===== src/rtl/jogo_defs.sv =====
// Shared definitions for the move sequencer.
// Board size, FSM states and square index helper.
package jogo_defs;

  localparam int NUM_CASAS = 64;

  typedef enum logic [2:0] {
    S_IDLE,
    S_PEDE,
    S_ESPERA,
    S_CHECA,
    S_SCAN,
    S_VALIDA,
    S_FALHA
  } estado_t;

  function automatic logic [5:0] idx(
    input logic [2:0] c,
    input logic [2:0] l
  );
    return {c, l};
  endfunction

endpackage


===== src/rtl/sequenciador_jogadas_varredor.sv =====
// Linear wrap-around scan for a free square.
// Tests one square per cycle; fim after 64 misses.
module varredor_casas
  import jogo_defs::*;
(
  input  logic        clock,
  input  logic        reset,
  input  logic        start,
  input  logic [5:0]  base,
  input  logic [63:0] tabuleiro,
  output logic        achou,
  output logic [5:0]  casa,
  output logic        fim
);

  logic       r_ativo;
  logic [5:0] r_ptr;
  logic [6:0] r_cnt;
  logic       w_todas;

  assign w_todas = (r_cnt == 7'(NUM_CASAS));
  assign casa    = r_ptr;
  assign achou   = r_ativo && !w_todas
                && !tabuleiro[r_ptr];
  assign fim     = r_ativo && w_todas;

  // Pointer and tested-square counter
  always_ff @(posedge clock or negedge reset) begin
    if (!reset) begin
      r_ativo <= 1'b0;
      r_ptr   <= '0;
      r_cnt   <= '0;
    end else if (start) begin
      r_ativo <= 1'b1;
      r_ptr   <= base;
      r_cnt   <= '0;
    end else if (r_ativo) begin
      if (achou || fim) begin
        r_ativo <= 1'b0;
      end else begin
        r_ptr <= r_ptr + 6'd1;
        r_cnt <= r_cnt + 7'd1;
      end
    end
  end

endmodule


===== src/rtl/sequenciador_jogadas.sv =====
// Requests random squares until a free one shows up,
// then falls back to a linear scan of the board.
module sequenciador_jogadas
  import jogo_defs::*;
#(
  parameter int MAX_TENTATIVAS = 16,
  parameter int ESPERA         = 2
) (
  input  logic        clock,
  input  logic        reset,
  input  logic        pedido,
  input  logic        ack,
  input  logic [63:0] tabuleiro,
  input  logic [2:0]  gen_coluna,
  input  logic [2:0]  gen_linha,
  output logic        novaJogada,
  output logic [2:0]  coluna,
  output logic [2:0]  linha,
  output logic        jogada_valida,
  output logic        falha,
  output logic        ocupado
);

  localparam int TW = $clog2(MAX_TENTATIVAS + 1);
  localparam int EW = (ESPERA > 1) ? $clog2(ESPERA) : 1;

  estado_t       r_estado, w_nxt;
  logic [EW-1:0] r_esp, w_esp;
  logic [TW-1:0] r_tent, w_tent;
  logic [5:0]    r_coord, w_coord;
  logic [5:0]    w_idx, w_base, w_casa;
  logic          w_start, w_achou, w_fim;

  assign w_idx  = idx(gen_coluna, gen_linha);
  assign w_base = w_idx + 6'd1;

  varredor_casas u_varredor (
    .clock     (clock),
    .reset     (reset),
    .start     (w_start),
    .base      (w_base),
    .tabuleiro (tabuleiro),
    .achou     (w_achou),
    .casa      (w_casa),
    .fim       (w_fim)
  );

  // State, counters and chosen square
  always_ff @(posedge clock or negedge reset) begin
    if (!reset) begin
      r_estado <= S_IDLE;
      r_esp    <= '0;
      r_tent   <= '0;
      r_coord  <= '0;
    end else begin
      r_estado <= w_nxt;
      r_esp    <= w_esp;
      r_tent   <= w_tent;
      r_coord  <= w_coord;
    end
  end

  // Next state and Moore outputs
  always_comb begin
    w_nxt         = r_estado;
    w_esp         = r_esp;
    w_tent        = r_tent;
    w_coord       = r_coord;
    w_start       = 1'b0;
    novaJogada    = 1'b0;
    jogada_valida = 1'b0;
    falha         = 1'b0;
    ocupado       = 1'b1;
    coluna        = 3'd0;
    linha         = 3'd0;
    unique case (r_estado)
      S_IDLE: begin
        ocupado = 1'b0;
        if (pedido) begin
          w_nxt  = S_PEDE;
          w_tent = '0;
        end
      end
      S_PEDE: begin
        novaJogada = 1'b1;
        w_nxt      = S_ESPERA;
        w_esp      = '0;
      end
      S_ESPERA: begin
        if (r_esp == EW'(ESPERA - 1))
          w_nxt = S_CHECA;
        else
          w_esp = r_esp + EW'(1);
      end
      S_CHECA: begin
        if (!tabuleiro[w_idx]) begin
          w_coord = w_idx;
          w_nxt   = S_VALIDA;
        end else begin
          w_tent = r_tent + TW'(1);
          if (w_tent == TW'(MAX_TENTATIVAS)) begin
            w_start = 1'b1;
            w_nxt   = S_SCAN;
          end else begin
            w_nxt = S_PEDE;
          end
        end
      end
      S_SCAN: begin
        if (w_achou) begin
          w_coord = w_casa;
          w_nxt   = S_VALIDA;
        end else if (w_fim) begin
          w_nxt = S_FALHA;
        end
      end
      S_VALIDA: begin
        jogada_valida = 1'b1;
        coluna        = r_coord[5:3];
        linha         = r_coord[2:0];
        if (ack) w_nxt = S_IDLE;
      end
      S_FALHA: begin
        falha = 1'b1;
        if (ack) w_nxt = S_IDLE;
      end
      default: w_nxt = S_IDLE;
    endcase
  end

endmodule


===== config.mk =====
export PLATFORM = ihp-sg13g2
export DESIGN_NAME = sequenciador_jogadas
export DESIGN_NICKNAME = d
export VERILOG_FILES = /design/src/rtl/jogo_defs.sv /design/src/rtl/sequenciador_jogadas_varredor.sv /design/src/rtl/sequenciador_jogadas.sv
export SDC_FILE = /design/constraint.sdc
export NUM_CORES = 1
export LEC_CHECK = 0
export BUFFER_PORTS_ARGS = -buffer_cell sg13g2_buf_1
export CAP_MARGIN = 10
export CELL_PAD_IN_SITES_DETAIL_PLACEMENT = 0
export CELL_PAD_IN_SITES_GLOBAL_PLACEMENT = 1
export CORE_MARGIN = 35
export CORE_UTILIZATION = 40
export CTS_CLUSTER_DIAMETER = 60
export DETAILED_ROUTE_END_ITERATION = 8
export PLACE_DENSITY_LB_ADDON = 0.3
export SYNTH_ARGS = -nofsm -noshare
export SYNTH_HDL_FRONTEND = slang
export SYNTH_SLANG_ARGS = --single-unit

===== constraint.sdc =====
create_clock -name clock -period 1.5 [get_ports clock]
set_input_delay 0.3 -clock clock [delete_from_list [all_inputs] [get_ports clock]]
set_output_delay 0.3 -clock clock [all_outputs]
set_load 0.02 [all_outputs]

==> results.txt <==
TritonCTS clock tree -> built
height of the die -> 187 microns
post-synthesis mux area share -> 29.7%
synthesis-to-layout area growth -> 27.6%
die width -> 187 microns
hold bufs inserted after CTS -> 0
WHS Path Cells -> 2
Crit. End Element -> flop
startpoint types -> flop
tap cell count -> 0
post-synthesis cell count -> 324
post-route cell area -> 0.00703 sq mm
Fin. Hold Viols -> 0
largest family of logic cells by synthesized area -> multiplexers
status -> finished, violations left
NetSw -> 0.00119 W
final wirelength -> 14500 microns
multi-input logic area -> 0.00357 sq mm
Hold Path Class -> flop to flop
sequential power share -> 39.2%
Worst EP required -> 1.60 ns
DIE AREA -> 0.0351 sq mm
vias in the first global route -> 3197
number of antenna diodes -> 0
clock skew -> 0.00788 ns
final worst slack -> -0.150 ns
RSZ-0062 raised after global routing -> true
clock power share -> 11.1%
Routed Antenna Nets -> 0
register area -> 0.00142 sq mm
Port Buffer Count -> 83
Starting Density -> 41.5%
vias per std cell -> 6.07
Tmin final -> 1.65 ns
DR pass1 iterations -> 4
Top Ports -> 84
Post-Syn Nets -> 398
synth warn -> 1
Unique masters post-synth -> 37
FF-to-FF Start -> u_varredor.casa[0]
share of layout cells above drive strength 1 -> 11.4%
Yosys top cell by area -> dfrbpq_1
clock latency at the later pin of the worst-skew pair -> 0.22 ns
switching share of power -> 29.4%
Metal3 WL post-DR -> 7160 microns
sequential share of the synthesized area -> 25.8%
max-fanout violation count -> 0
placed inst area -> 0.00660 sq mm
Hold EP -> u_varredor.r_cnt[6]
Placed Cells -> 470
flop-to-flop setup slack -> -0.15 ns
clk slew on worst S/H paths -> 0.04 ns
max_cap viols -> 0
r2r worst-path depth -> 10
synth top area cells -> dfrbpq_1 (26%), mux4_1 (21%), mux2_1 (8.6%), o21ai_1 (4.6%), nor2_1 (3.6%)
Max VDD drop -> 0.00662 V
wire length per cell -> 28.8 microns
via count -> 3045
Simple-Gate Fraction of Synth Area -> 21.0%
initial antenna violation count -> 0
core region area -> 0.0133 sq mm
Final period util -> 110%
Final nets -> 571
first-pass GRT wire length -> 21800 microns
CP arrival -> 1.75 ns
Crit Path Category -> flop to flop
final RePlAce weighted congestion -> 0.580
worst-margin pin slew -> 0.238 ns
DRT iter0 DRCs -> 143
worst flop-to-flop path endpoint -> u_varredor.casa[1]
Clock Path Buffers -> 2
final setup vio count -> 21
Pint -> 0.00287 W
Metal4 WL -> 220 microns
Non-Filler Instances -> 502
Pins Over Slew Limit -> 0
Power Density -> 578 mW/mm^2
normalized max-slew margin -> 90.5%
xor/xnor share of the synthesized area -> 1.58%
CTS Sinks -> 29
Residual DRC -> 0
failing checks -> setup timing
logic gate share of total power -> 49.7%
top sig layer -> Metal4
post-synthesis compound-gate area fraction -> 11.5%
Main synth FF type -> dfrbpq_1
largest net degree at the start of global routing -> 9
All-Layer GR Usage -> 5.37%
Yosys reg bits -> 29
Worst Min Path Start -> u_varredor.r_cnt[6]
most common cell in the netlist -> mux4_1
syn_area_per_cell -> 17.0 sq um
hpwl dp -> 12200 microns
remaining global-route overflow -> 0
Pleak -> 433 nW
worst-path maximum fanout -> 8
Rows -> 30
Root Buffer -> buf_4
Synth top area share -> 25.8%
Fmax -> 606 MHz
Metal2 WL -> 7100 microns
Num CTS Buffers -> 9
H-tree levels -> 3
Syn Std Cell Area -> 0.00551 sq mm
FILL cells -> 772
top post-synthesis cells by count -> mux4_1 (30), dfrbpq_1 (29), o21ai_1 (28), nor2_1 (27), mux2_1 (26)
flip-flops by register name (all words and copies together) (netlist names):
register            count
u_varredor.r_cnt        7
r_coord                 6
u_varredor.casa         6
r_tent                  5
r_estado                3
r_esp                   1
u_varredor.r_ativo      1
final cells by class:
cell class / count / share of cell area [%]
clock inverter: 3 / 0.232
inverter: 14 / 1.14
multi-input combinational: 249 / 50.8
timing repair buffer: 194 / 25.3
clock buffer: 13 / 2.27
sequential: 29 / 20.2
worst max path at each step:
stage                                   from             endpoint  slack [ns]  cells after the start
final                     u_varredor.casa[0]   u_varredor.casa[1]       -0.15                     10
after global routing      u_varredor.casa[0]  u_varredor.r_cnt[3]       -0.23                     10
after floorplan           u_varredor.casa[2]   u_varredor.casa[1]       0.002                      9
after global placement          gen_linha[2]   u_varredor.casa[1]       -0.26                     11
after CTS                 u_varredor.casa[0]   u_varredor.casa[1]       -0.13                     10
after detailed placement        gen_linha[1]   u_varredor.casa[4]       -0.30                     11
cell families after synthesis:
group,Yosys count
mux,57
compound gates,63
buf+inv,46
simple gates,123
xor+xnor,6
flops,29
metrics by stage:
stage / utilization, % / total power (W) / TNS, ns / worst slack [ns] / hold slack (ns)
floorplan: - / 0.00317 / 0 / 0.00207 / 0.277
global placement: 49.7 / 0.00355 / -5.34 / -0.260 / 0.292
detailed placement: 49.7 / 0.00358 / -6.45 / -0.298 / 0.295
CTS: 52.0 / 0.00406 / -2.18 / -0.133 / 0.310
global route: 52.9 / 0.00430 / -4.25 / -0.234 / 0.326
finish: 52.9 / 0.00407 / -2.32 / -0.150 / 0.307
repair_timing:
item,CTS,global route
pin swaps,19,9
setup endpoints to repair,23,33
resized for setup,7,13
setup buffers,12,4
per-layer routing:
layer   global-route usage [%]  vias to the layer above
Metal4                       0                        0
Metal5                       0                        -
Metal1                       -                     1602
Metal3                    9.40                       46
Metal2                    12.4                     1397
worst max-delay path: stages (launching register included):
cell and delay [ns]:
dfrbpq_2 0.23, buf_16 0.10, buf_16 0.08, mux4_1 0.22
mux2_1 0.12, a221oi_1 0.22, nor3_2 0.14, o21ai_1 0.10
buf_2 0.12, xnor2_1 0.10, mux2_1 0.11
power by group through the flow:
stage	Combinational, W	Sequential, W	Clock (W)
after floorplan	0.00165	0.00151	0
final	0.00202	0.00159	0.000453
after CTS	0.00201	0.00159	0.000463
after global routing	0.00218	0.00162	0.000506
after detailed placement	0.00198	0.00160	0
after global placement	0.00195	0.00160	0
cell usage in the layout (no fill, tap or decap), types with 12 or more instances in the layout:
cell type,synthesis,routed
and2_1,14,13
buf_8,6,12
buf_1,9,171
dfrbpq_1,29,28
a21oi_1,17,13
o21ai_1,28,28
mux4_1,30,30
mux2_1,26,26
nor2_1,27,25
nand2_1,17,17
inv_1,12,15
(Power assumes the default switching activity.)
